[config.mk]
export PLATFORM = asap7
export DESIGN_NAME = spike_input_queue_mc
export DESIGN_NICKNAME = d
export VERILOG_FILES = /design/src/rtl/spike_queue_pkg.sv /design/src/rtl/spike_input_queue_mc_rr_arbiter.sv /design/src/rtl/spike_input_queue_mc.sv
export SDC_FILE = /design/constraint.sdc
export NUM_CORES = 1
export LEC_CHECK = 0
export BUFFER_PORTS_ARGS = -buffer_cell BUFx2_ASAP7_75t_R
export CORE_ASPECT_RATIO = 0.5
export CORE_MARGIN = 0.75
export CORE_UTILIZATION = 50
export CORNER = WC
export CTS_CLUSTER_DIAMETER = 40
export DETAILED_ROUTE_END_ITERATION = 7
export PLACE_DENSITY_LB_ADDON = 0.15
export SYNTH_ARGS = -nofsm -noshare
export SYNTH_HDL_FRONTEND = slang
export SYNTH_SLANG_ARGS = --single-unit
[constraint.sdc]
# times in ps, capacitances in fF
create_clock -name clk -period 1220 [get_ports clk]
set_input_delay 244 -clock clk [delete_from_list [all_inputs] [get_ports clk]]
set_output_delay 244 -clock clk [all_outputs]
set_load 10 [all_outputs]
[src/rtl/spike_queue_pkg.sv]
// Shared types and helpers for the multi-channel spike input queue.
package spike_queue_pkg;

   localparam int SPIKE_B = 8;
   localparam int Q_W     = 4;

   typedef logic [SPIKE_B-1:0] spike_idx_t;

   typedef struct packed {
      logic [2:0] src;
      spike_idx_t data;
   } q_entry_t;

   // Index width that stays at least one bit, even for a single channel.
   function automatic int clog2_min1(input int n);
      return (n <= 2) ? 1 : $clog2(n);
   endfunction

endpackage

[src/rtl/spike_input_queue_mc_rr_arbiter.sv]
// Round-robin grant for the queue write channels; the pointer moves past the
// last accepted channel so that every requester is eventually served.
module rr_arbiter
   import spike_queue_pkg::*;
#(
   parameter int CH = 2
) (
   input  logic          clk,
   input  logic          reset_input_queue,
   input  logic          clr,
   input  logic [CH-1:0] req,
   input  logic          en,
   input  logic          advance,
   output logic [CH-1:0] gnt
);

   localparam int PW = clog2_min1(CH);

   logic [PW-1:0] rr_ptr;
   logic [PW-1:0] gnt_idx;

   // Scan from the highest offset down so the nearest requester wins.
   always_comb begin
      gnt     = '0;
      gnt_idx = '0;
      for (int k = CH - 1; k >= 0; k--) begin
         logic [PW-1:0] c;
         c = PW'((int'(rr_ptr) + k) % CH);
         if (en && req[c]) begin
            gnt     = '0;
            gnt[c]  = 1'b1;
            gnt_idx = c;
         end
      end
   end

   always_ff @(posedge clk or posedge reset_input_queue) begin
      if (reset_input_queue) begin
         rr_ptr <= '0;
      end else if (clr) begin
         rr_ptr <= '0;
      end else if (advance) begin
         rr_ptr <= (int'(gnt_idx) == CH - 1) ? '0 : gnt_idx + 1'b1;
      end
   end

endmodule

[src/rtl/spike_input_queue_mc.sv]
// Multi-channel FWFT spike queue: round-robin merge of CH writers into 2^W
// entries. Optional stats outputs enabled by SPIKE_QUEUE_STATS_EN.
module spike_input_queue_mc
   import spike_queue_pkg::*;
#(
   parameter  int B         = SPIKE_B,
   parameter  int W         = Q_W,
   parameter  int CH        = 2,
   parameter  int AF_MARGIN = 2,
   localparam int SW        = clog2_min1(CH)
) (
   input  logic            clk,
   input  logic            reset_input_queue,
   input  logic            clr_input_queue,
   input  logic [CH-1:0]   wr_input_queue,
   input  logic [CH*B-1:0] w_data_input_queue,
   output logic [CH-1:0]   wr_ready,
   input  logic            rd_input_queue,
   output logic [B-1:0]    r_data_input_queue,
   output logic [SW-1:0]   r_src,
   output logic [W:0]      count,
   output logic            empty_input_queue,
   output logic            full_input_queue,
   output logic            almost_full
`ifdef SPIKE_QUEUE_STATS_EN
   ,
   output logic [W:0]      high_water,
   output logic [15:0]     stall_cnt
`endif
);

   localparam int DEPTH = 1 << W;

   typedef struct packed {
      logic [SW-1:0] src;
      logic [B-1:0]  data;
   } entry_t;

   entry_t        mem [DEPTH];
   entry_t        wr_entry;
   entry_t        head;
   logic [W-1:0]  rd_ptr;
   logic [W-1:0]  wr_ptr;
   logic [W:0]    count_nxt;
   logic [CH-1:0] gnt;
   logic          arb_en;
   logic          wr_acc;
   logic          rd_acc;

   // A full queue still takes a write when the head leaves on the same edge.
   assign arb_en = !reset_input_queue && !clr_input_queue
                   && !(full_input_queue && !rd_input_queue);

   rr_arbiter #(.CH(CH)) u_arb (
      .clk               (clk),
      .reset_input_queue (reset_input_queue),
      .clr               (clr_input_queue),
      .req               (wr_input_queue),
      .en                (arb_en),
      .advance           (wr_acc),
      .gnt               (gnt)
   );

   assign wr_ready = gnt;
   assign wr_acc   = |(wr_input_queue & gnt);
   assign rd_acc   = rd_input_queue && !empty_input_queue && !clr_input_queue;

   always_comb begin
      wr_entry = '0;
      for (int i = 0; i < CH; i++) begin
         if (gnt[i]) begin
            wr_entry.src  = SW'(i);
            wr_entry.data = w_data_input_queue[i*B +: B];
         end
      end
   end

   always_comb begin
      count_nxt = count;
      case ({wr_acc, rd_acc})
         2'b10:   count_nxt = count + 1'b1;
         2'b01:   count_nxt = count - 1'b1;
         default: count_nxt = count;
      endcase
   end

   always_ff @(posedge clk or posedge reset_input_queue) begin
      if (reset_input_queue) begin
         rd_ptr <= '0;
         wr_ptr <= '0;
         count  <= '0;
      end else if (clr_input_queue) begin
         rd_ptr <= '0;
         wr_ptr <= '0;
         count  <= '0;
      end else begin
         if (wr_acc) wr_ptr <= wr_ptr + 1'b1;
         if (rd_acc) rd_ptr <= rd_ptr + 1'b1;
         count <= count_nxt;
      end
   end

   // Storage is never cleared; reset and flush only make it unreachable.
   always_ff @(posedge clk) begin
      if (wr_acc) mem[wr_ptr] <= wr_entry;
   end

   assign head               = mem[rd_ptr];
   assign r_data_input_queue = empty_input_queue ? '0 : head.data;
   assign r_src              = empty_input_queue ? '0 : head.src;

   assign empty_input_queue = (count == '0);
   assign full_input_queue  = (count == (W+1)'(DEPTH));
   assign almost_full       = (count >= (W+1)'(DEPTH - AF_MARGIN));

`ifdef SPIKE_QUEUE_STATS_EN
   always_ff @(posedge clk or posedge reset_input_queue) begin
      if (reset_input_queue) begin
         high_water <= '0;
         stall_cnt  <= '0;
      end else if (clr_input_queue) begin
         high_water <= '0;
         stall_cnt  <= '0;
      end else begin
         if (count_nxt > high_water) high_water <= count_nxt;
         if (|wr_input_queue && !wr_acc && stall_cnt != 16'hFFFF)
            stall_cnt <= stall_cnt + 1'b1;
      end
   end
`endif

endmodule

## Yosys cells after proc, flatten, opt, wreduce, memory -nomap -nowiden

Memories as Yosys holds them, arrays and structs flattened.
Index checks and enable logic that the tools add are counted.

- Reductions and logical operators: 19
- Mux-type cells: 27
- Equal/unequal tests: 3
- $add $sub $neg: 6
- Bitwise logic cells: 1
- Magnitude comparators: 5

Operator list:

| operator | number |
|---|---|
| 4-bit 2-to-1 mux | 4 |
| 8-bit 2-to-1 mux | 2 |
| 1-bit 2-to-1 mux | 14 |
| 5-bit one-hot mux with 2 select lines | 1 |
| 1-bit logical AND | 9 |
| 9-bit 2-to-1 mux | 1 |
| 4-bit by 1-bit adder with 4-bit output (second input constant) | 2 |
| 5-bit by 1-bit adder with 5-bit output (second input constant) | 1 |
| 5-bit equality test (second input constant) | 1 |
| 5-bit by 4-bit >= comparator with 1-bit output (second input constant) | 1 |
| 1-bit zero test | 5 |
| 5-bit zero test | 1 |
| 5-bit 2-to-1 mux | 1 |
| 5-bit by 1-bit subtractor with 5-bit output (second input constant) | 1 |
| 1-bit by 2-bit less-than comparator with 1-bit output (second input constant) | 2 |
| 2-bit 2-to-1 mux | 2 |
| 2-bit nonzero test | 2 |
| 3-bit nonzero test | 1 |
| 1-bit adder (second input constant) | 2 |
| 2-bit AND | 1 |
| 1-bit demux with 1-bit select | 2 |
| 2-bit by 1-bit equality test with 1-bit output (second input constant) | 1 |
| 2-bit equality test (second input constant) | 1 |
| 1-bit >= comparator (second input constant) | 2 |
| 2-bit OR reduction | 1 |

- Memories kept: 1
- Bits in registers: 14
- Output and inout port bits: 19
- Logic and storage cells: 66
- Bits in writable memories: 144

Memories:

| memory | words | width | rd ports | clocked after Yosys merged registers in | wr ports | line | source |
|---|---|---|---|---|---|---|---|
| mem | 16 | 9 | 1 | 0 | 1 | spike_input_queue_mc.sv:39 | `entry_t mem [DEPTH];` |

## Longest topological paths before layout

Gate-level depths: netlist (run 1).

- Word-level depth: 12
- Gate-level depth with buffers: 11
- Depth with buffers taken out: 10

## By module

From an unflattened synthesis (run 1), not the netlist that was laid out.

- Cells, all modules: 779
- Area total of the unflattened synthesis: 111.843 um^2

By module, submodules not included:

| module | area each (um^2) | cells each | times used |
|---|---|---|---|
| spike_input_queue_mc | 110.575 | 767 | 1 |
| rr_arbiter | 1.268 | 12 | 1 |

## Worst setup path before layout (run 1)

Ideal clock, no wire load.

- Path type: input to output
- Start point: input port clr_input_queue
- End point: output port wr_ready[1]
- Stages on the path: 7
- Arrival time: 545.5 ps
- Setup slack: 430.5 ps
- Buffers on the path: 4
- Cells stage by stage: BUFx6f OR2x6 AOI21x1 BUFx2 AND2x2 BUFx2 BUFx2

- Word-level cells in the longest chain between the ends: 6
- Elaborated cells between the ends (all ways): 7

Ends and longest elaborated chain:

| element | line | source |
|---|---|---|
| start: declaration | spike_input_queue_mc.sv:14 | `input logic clr_input_queue,` |
| 1-bit zero test (*) | spike_input_queue_mc.sv:51 | `assign arb_en = !reset_input_queue && !clr_input_queue` |
| 1-bit logical AND (*) | spike_input_queue_mc.sv:51 |  |
| 1-bit logical AND (*) | spike_input_queue_mc.sv:52 | `&& !(full_input_queue && !rd_input_queue);` |
| 1-bit logical AND | spike_input_queue_mc_rr_arbiter.sv:29 | `if (en && req[c]) begin` |
| 2-bit 2-to-1 mux | spike_input_queue_mc_rr_arbiter.sv:29 |  |
| 2-bit 2-to-1 mux (*) | spike_input_queue_mc_rr_arbiter.sv:29 |  |
| end: declaration | spike_input_queue_mc.sv:17 | `output logic [CH-1:0] wr_ready,` |

Mark *: on every way between the ends. The rest lies on a longest branch, timed or not.

## Final worst setup path (run 1)

- Start point: register rd_ptr[0]
- End point: output port r_data_input_queue[2]

- Word-level cells in the longest chain between the ends: 2

Ends and longest elaborated chain:

| element | line | source |
|---|---|---|
| start: declaration | spike_input_queue_mc.sv:42 | `logic [W-1:0] rd_ptr;` |
| start signal: assignment | spike_input_queue_mc.sv:98 | `if (rd_acc) rd_ptr <= rd_ptr + 1'b1;` |
| memory 16 x 9 bit | -- |  |
| 8-bit 2-to-1 mux | spike_input_queue_mc.sv:109 | `assign r_data_input_queue = empty_input_queue ? '0 : head.data;` |
| end: declaration | spike_input_queue_mc.sv:19 | `output logic [B-1:0] r_data_input_queue,` |

Every way passes these cells.

==> summary.txt, run 1 <==
Run status
  – Run status: finished clean

Logic synthesis
  – Fraction of registers with async set/reset: 0.0886
  – Most frequent cell after synthesis: NAND2x1
  – Syn avg cell area: 0.138 sq um
  – Commonest cells post-synth: NAND2x1, DFFHQNx1, OA21x2
  – Synth area leaders: DFFHQNx1, OA21x2, NAND2x1
  – Sequential share of the synthesized area: 0.438
  – Ys Warns: 1
  – Register bit total from synthesis: 158
  – Synth area leader: DFFHQNx1
  – Post-Syn Area: 108 sq um
  – Ys flop type: DFFHQNx1
  – Cells after Synth: 780
  – Number of distinct library cells after synthesis: 34
  – Post-synth top area share: 0.389

Power and ir drop
  – Sw Pwr: 133 uW
  – Pwr per Cell Area: 3350 mW/mm^2
  – Power, Total: 383 uW
  – Leak: 1.46 uW
  – Max VDD drop: 0.00183 V
  – Combinational Power Share: 0.326
  – Switching power share of the total: 0.347
  – Sequential Power Share: 0.385
  – Clock power share: 0.289
  – Internal power: 248 uW

Clocking
  – Root buffer cell: BUFx4
  – Post-cts resize count: 0
  – # Post-CTS Setup Buffers: 0
  – Clock Path Buffers: 2
  – Clock Sinks: 158
  – Worst skew pair latency: 127 ps
  – Worst-path clk slew: 25 ps
  – Post-CTS Hold Fix Bufs: 0
  – Number of buffers created by CTS: 17
  – CTS tree: built
  – H-Tree Depth: 4

Global routing
  – Largest net degree at the start of global routing: 22
  – Vias in the first global route: 6590
  – GR Util All Layers: 0.112
  – First-pass GRT wire length: 3.63 mm
  – Gr ovfl total: 0

Layout
  – Antenna cells: 0
  – Layout area overhead: 5.80%
  – Share of cells above drive strength 1: 0.344
  – Layout Cells excl Fill: 890
  – Nets: 828
  – Multi-input combinational cell area: 54.2 sq um
  – Reg area: 47.3 sq um
  – Filler Cells Inserted: 1078

Routing
  – First-pass DRT Iterations: 3
  – Post-Route WL: 2.36 mm
  – Vias post-DR: 7438
  – Remaining DRCs: 0
  – Routed Antenna Nets: 0
  – Wire length per cell: 2.65 microns
  – Starting DRT DRC Count: 180
  – Avg Vias per Cell: 8.36

Worst setup path
  – CP top delay family: buffers and inverters
  – CP cell instances: NOR2x1 > BUFx2 > AO221x1 > AO221x1 > AO21x1 > AOI21x1 > BUFx2
  – Critical path class: register to output pin
  – Largest fanout on the critical path: 21
  – Crit end category: output pin
  – Worst setup SP type: register
  – CP bufs+invs: 2
  – Data required time of the critical path: 976 ps
  – Slowest stage delay, CP: 152 ps
  – CP Data Arrival Time: 743 ps
  – Critical-path top delay cell: DFFASRHQNx1

STA
  – RSZ-0062 raised after global routing: no
  – Hold Violations, Final: 0
  – Worst-margin pin slew: 281 ps
  – Clk_skew: 8.64 ps
  – Worst rel slew slack: 0.122
  – Setup TNS: 0 ps
  – # setup viols final: 0
  – Fin. max-slew vios: 0
  – Post-layout min period: 987 ps
  – Fin crit share: 0.809
  – Maximum clock frequency: 1010 MHz

Flow run
  – Max cap viols: 0

Place
  – Gpl congestion: 0.563
  – PortBufs: 40
  – Post-DP HPWL: 1.58 mm
  – Placed Cells: 861

Floorplan
  – Die area: 265 sq um
  – Die height: 11.9 microns
  – Core Rows: 38
  – Initial Utilization: 0.507
  – # IOs: 41
  – Die W: 22.3 microns
  – Core Region: 213 sq um

Worst hold path
  – Hold/Removal Path Class: register to register
[cells by family (layout without fill, tap and decap cells)]
| kind of cell | Yosys count | count (layout) | synth area share |
|---|---|---|---|
| flip-flops | 158 | 158 | 0.438 |
| adder cells (fa/ha/maj) | 2 | 2 | 0.00378 |
| other | 1 | 14 | 0.000405 |
| AND/OR/NAND/NOR | 250 | 250 | 0.207 |
| XOR/XNOR | 5 | 5 | 0.00743 |
| buffers and inverters | 80 | 101 | 0.0597 |
| AO/OA/AOI/OAI | 284 | 284 | 0.284 |
[layer usage]
layer | global-route usage | routed length [microns] | vias up | part of all wire
M1 | - | - | 2744 | -
M2 | 0.285 | 1050 | 4236 | 0.44
M3 | 0.201 | 1050 | 409 | 0.44
M4 | 0.0333 | 221 | 49 | 0.094
M5 | 0.0266 | 42 | 0 | 0.018
M6 | 0 | 0 | 0 | 0
M7 | 0 | 0 | - | 0
[flip-flops by register name, summed over array words and instances (netlist names)]
signal        cells
count             5
mem             144
u_arb.rr_ptr      1
wr_ptr            4
rd_ptr            4
[cell type report]
class,instances,area share
multi-input cells,541,0.474
clock buffers,26,0.0434
flip-flops and latches,158,0.414
inverters,19,0.00741
tie cells,14,0.00536
clock inverters,3,0.00217
repair buffers,53,0.0338
well taps,76,0.0194
[power by group through the flow]
stage / clock (uW) / sequential (uW) / combinational (uW)
6_report: 111 / 147 / 125
4_1_cts: 111 / 147 / 125
2_1_floorplan: 0 / 148 / 107
5_1_grt: 116 / 148 / 130
3_3_place_gp: 0 / 151 / 124
3_5_place_dp: 0 / 151 / 125
[layout by cell type (no fill, tap or decap), types with 2 or more instances in the layout]
master and n:
NAND2x1 147, AND5x1 2, OAI21x1 4, FAx1 2, OR4x2 2, AO221x1 54, OR3x1 11, NOR2x1 18
AO21x1 72, OA21x2 139, OR5x1 2, BUFx2 56, BUFx10 20, DFFASRHQNx1 14, DFFHQNx1 144, AOI21x1 10
OR2x2 9, INVx1 18, AND4x1 2, OA211x2 3, INVx3 2, XNOR2x2 5, AND2x2 36, TIEHIx1 14
AND3x1 17
[final timing paths]
kind | depth (start not counted) | end | slack (ps) | startpoint
setup / recovery | 7 | r_data_input_queue[2] | 233 | rd_ptr[0]$_DFFE_PP0P_
hold / removal | 2 | mem[12][0]$_DFFE_PP_ | 96 | mem[12][0]$_DFFE_PP_
setup reg to reg | 10 | count[4]$_DFFE_PP0P_ | 493 | count[2]$_DFFE_PP0P_
hold reg to reg | 2 | mem[12][0]$_DFFE_PP_ | 96 | mem[12][0]$_DFFE_PP_
max in group asynchronous | 2 | wr_ptr[1]$_DFFE_PP0P_ | 994 | reset_input_queue
min in group asynchronous | 2 | count[0]$_DFFE_PP0P_ | 175 | reset_input_queue
[tightest hold or removal path: stages, from the launching register on]
cell and delay (ps):
DFFHQNx1 78, NAND2x1 16, OA21x2 24
[through the flow]
stage | worst slack, ps | hold WS, ps | area (sq um) | util
after CTS | 238 | 96.9 | 114 | 0.537
after global placement | 389 | 95.9 | 109 | 0.512
final | 233 | 96.2 | 114 | 0.537
after floorplan | 431 | 93.5 | 109 | -
after detailed placement | 377 | 96.1 | 109 | 0.512
after global routing | 203 | 99.7 | 114 | 0.537
Power figures use the tool's default switching activity.
==> inputs of run 2 (changes only) <==
==> constraint.sdc (replaced) <==
# times in ps, capacitances in fF
create_clock -name clk -period 820 [get_ports clk]
set_input_delay 164 -clock clk [delete_from_list [all_inputs] [get_ports clk]]
set_output_delay 164 -clock clk [all_outputs]
set_load 10 [all_outputs]
==> run 2 against run 1 <==
Effect of this change:
- final cell count is 1.1% higher
- global-route usage is 0.53 points lower
- utilization is 0.70 points higher
- hold slack worse by 2.7 ps
- power is 55% higher
- count of clock-buffer cells in the layout is 2 higher
- die area stayed put
- sequential power is 48% higher
- first-iteration DRC count is 7.2% lower
- critical endpoint is now r_src
- largest power group unchanged
- highest routed layer unchanged
==> summary.txt, run 2 (same netlist as run 1, synthesis figures left out) <==
Place
  – PortBufs: 40 (unchanged)
  – Post-DP HPWL: 1.47 mm (was 1.58 mm)
  – Gpl congestion: 0.541 (was 0.563)

Routing
  – Starting DRT DRC Count: 167 (was 180)
  – Post-Route WL: 2.26 mm (was 2.36 mm)
  – Vias post-DR: 7340 (was 7438)
  – Remaining DRCs: 0 (unchanged)
  – Routed Antenna Nets: 0 (unchanged)
  – WL M2: 1.04 mm (was 1.05 mm)
  – M4 WL post-DR: 227 microns (was 221 microns)
  – Wire length per cell: 2.51 microns (was 2.65 microns)
  – M3 wire length: 950 microns (was 1.05 mm)
  – Avg Vias per Cell: 8.16 (was 8.36)
  – First-pass DRT Iterations: 4 (was 3)

Layout
  – Largest register by flop count: mem (unchanged)
  – Commonest non-fill, non-tap cells in the layout: NAND2x1, DFFHQNx1, OA21x2 (unchanged)
  – Nets: 835 (was 828)
  – Most common cell after layout, fill and taps aside: NAND2x1 (unchanged)
  – Antenna cells: 0 (unchanged)
  – Layout area overhead: 7.17% (was 5.80%)
  – Max FFs per register: 144 (unchanged)
  – Share of cells above drive strength 1: 0.353 (was 0.344)
  – Filler Cells Inserted: 1076 (was 1078)
  – Largest registers: mem (144), count (5) (unchanged)

Power and ir drop
  – Combinational Power Share: 0.323 (was 0.326)
  – Max VDD drop: 0.00321 V (was 0.00183 V)
  – Internal power: 389 uW (was 248 uW)
  – Sequential Power Share: 0.366 (was 0.385)
  – Clock power share: 0.312 (was 0.289)
  – Power, Total: 592 uW (was 383 uW)
  – Leak: 1.49 uW (was 1.46 uW)
  – Switching power share of the total: 0.341 (was 0.347)
  – Sw Pwr: 202 uW (was 133 uW)
  – Pwr per Cell Area: 5120 mW/mm^2 (was 3350 mW/mm^2)

Clocking
  – Clock Sinks: 158 (unchanged)
  – Number of buffers created by CTS: 17 (unchanged)
  – CTS tree: built (unchanged)
  – Worst-path clk slew: 23 ps (was 25 ps)
  – H-Tree Depth: 4 (unchanged)
  – Root buffer cell: BUFx4 (unchanged)
  – Worst skew pair latency: 125 ps (was 127 ps)
  – Post-CTS Hold Fix Bufs: 0 (unchanged)
  – Clock Path Buffers: 2 (unchanged)

Global routing
  – Vias in the first global route: 6343 (was 6590)
  – Largest net degree at the start of global routing: 30 (was 22)
  – GR Util All Layers: 0.106 (was 0.112)
  – Gr ovfl total: 0 (unchanged)
  – First-pass GRT wire length: 3.45 mm (was 3.63 mm)

Worst setup path
  – RR Startpoint: count[1]$_DFFE_PP0P_ (was count[2]$_DFFE_PP0P_)
  – Critical-path top delay cell: DFFASRHQNx1 (unchanged)
  – Crit end category: output pin (unchanged)
  – CP cell instances: INVx1 > BUFx2 > AND2x2 > AO221x1 > OA21x2 > AOI211x1 > BUFx2 (was NOR2x1 > BUFx2 > AO221x1 > AO221x1 > AO21x1 > AOI21x1 > BUFx2)
  – Reg-to-Reg End: count[4]$_DFFE_PP0P_ (unchanged)
  – Worst setup SP type: register (unchanged)
  – Slowest stage delay, CP: 99 ps (was 152 ps)
  – Largest fanout on the critical path: 19 (was 21)
  – Setup crit start: rd_ptr[1]$_DFFE_PP0P_ (was rd_ptr[0]$_DFFE_PP0P_)
  – Critical path class: register to output pin (unchanged)
  – R2r worst-path depth: 9 (was 10)
  – R2r setup slk: 198 ps (was 493 ps)
  – Data required time of the critical path: 656 ps (was 976 ps)
  – Most used cell, CP: BUFx2
  – CP Data Arrival Time: 628 ps (was 743 ps)

STA
  – Hold Violations, Final: 0 (unchanged)
  – RSZ-0062 raised after global routing: no (unchanged)
  – Worst rel slew slack: 0.155 (was 0.122)
  – Maximum clock frequency: 1260 MHz
  – Fin crit share: 0.965
  – Setup TNS: 0 ps (unchanged)
  – # setup viols final: 0 (unchanged)
  – Clk_skew: 8.01 ps (was 8.64 ps)
  – Fin. max-slew vios: 0 (unchanged)
  – Post-layout min period: 791 ps
  – Worst-margin pin slew: 270 ps (was 281 ps)

Floorplan
  – Core Rows: 38 (unchanged)
  – # IOs: 41 (unchanged)
  – Die area: 265 sq um (unchanged)
  – Die height: 11.9 microns (unchanged)
  – Core Region: 213 sq um (unchanged)
  – Die W: 22.3 microns (unchanged)
  – Initial Utilization: 0.507 (unchanged)

Worst hold path
  – Hold/Removal Path Class: input port to register (was register to register)
  – Hold Path End: count[2]$_DFFE_PP0P_ (was mem[12][0]$_DFFE_PP_)
  – Hold Crit Depth: 3 (was 2)
  – Hold wc startpoint: clr_input_queue (was mem[12][0]$_DFFE_PP_)

Run status
  – Run status: finished clean (unchanged)

Flow run
  – Max cap viols: 0 (unchanged)
run 2: what timing repair did:
action,4_1_cts,5_1_grt
setup buffers,0,3
setup endpoints to repair,0,9
resized for setup,0,1
run 2: final cells by class:
class	instances	area (sq um)	area share
multi-input cells	541	54.2	0.469
flip-flops and latches	158	47.3	0.409
clock buffers	28	5.74	0.0497
repair buffers	60	4.42	0.0382
well taps	76	2.22	0.0192
inverters	19	0.846	0.00731
tie cells	14	0.612	0.00529
clock inverters	4	0.335	0.00290
run 2: routing by layer:
layer,vias to the layer above,share of wire,track usage
M6,0,0,0
M7,-,0,0
M2,4104,0.46,0.283
M5,0,0.015,0.0178
M3,430,0.42,0.186
M4,44,0.10,0.0331
M1,2762,-,-
run 2: worst max path at each step:
stage	end	slack [ps]	cells after the start
3_3_place_gp	r_src	139	7
3_5_place_dp	r_src	137	7
4_1_cts	r_data_input_queue[7]	0.6	8
6_report	r_src	29	7
2_1_floorplan	wr_ready[1]	191	7
5_1_grt	r_src	1	8
run 2: worst max-delay path, delay by kind of cell, from the launching register on:
kind,cells,cell delay (ps)
buf+inv,3,178
simple gates,1,96
compound gates,3,124
flops,1,99
run 2: through the flow:
step           hold slack [ps]  cells   util  instance area (sq um)  worst slack (ps)
2_1_floorplan             93.5    793      -                    109               191
3_3_place_gp              95.7    865  0.514                    109               139
3_5_place_dp              95.6    865  0.514                    109               137
4_1_cts                   89.2    897  0.542                    115             0.594
5_1_grt                   87.6    900  0.544                    116              1.02
6_report                  93.5    900  0.544                    116              28.5
run 2: power by group through the flow:
stage,Combinational [uW],Clock (uW),Sequential [uW]
after floorplan,158,0,220
after global placement,188,0,223
after detailed placement,188,0,222
after CTS,188,185,217
after global routing,198,191,218
final,191,184,217
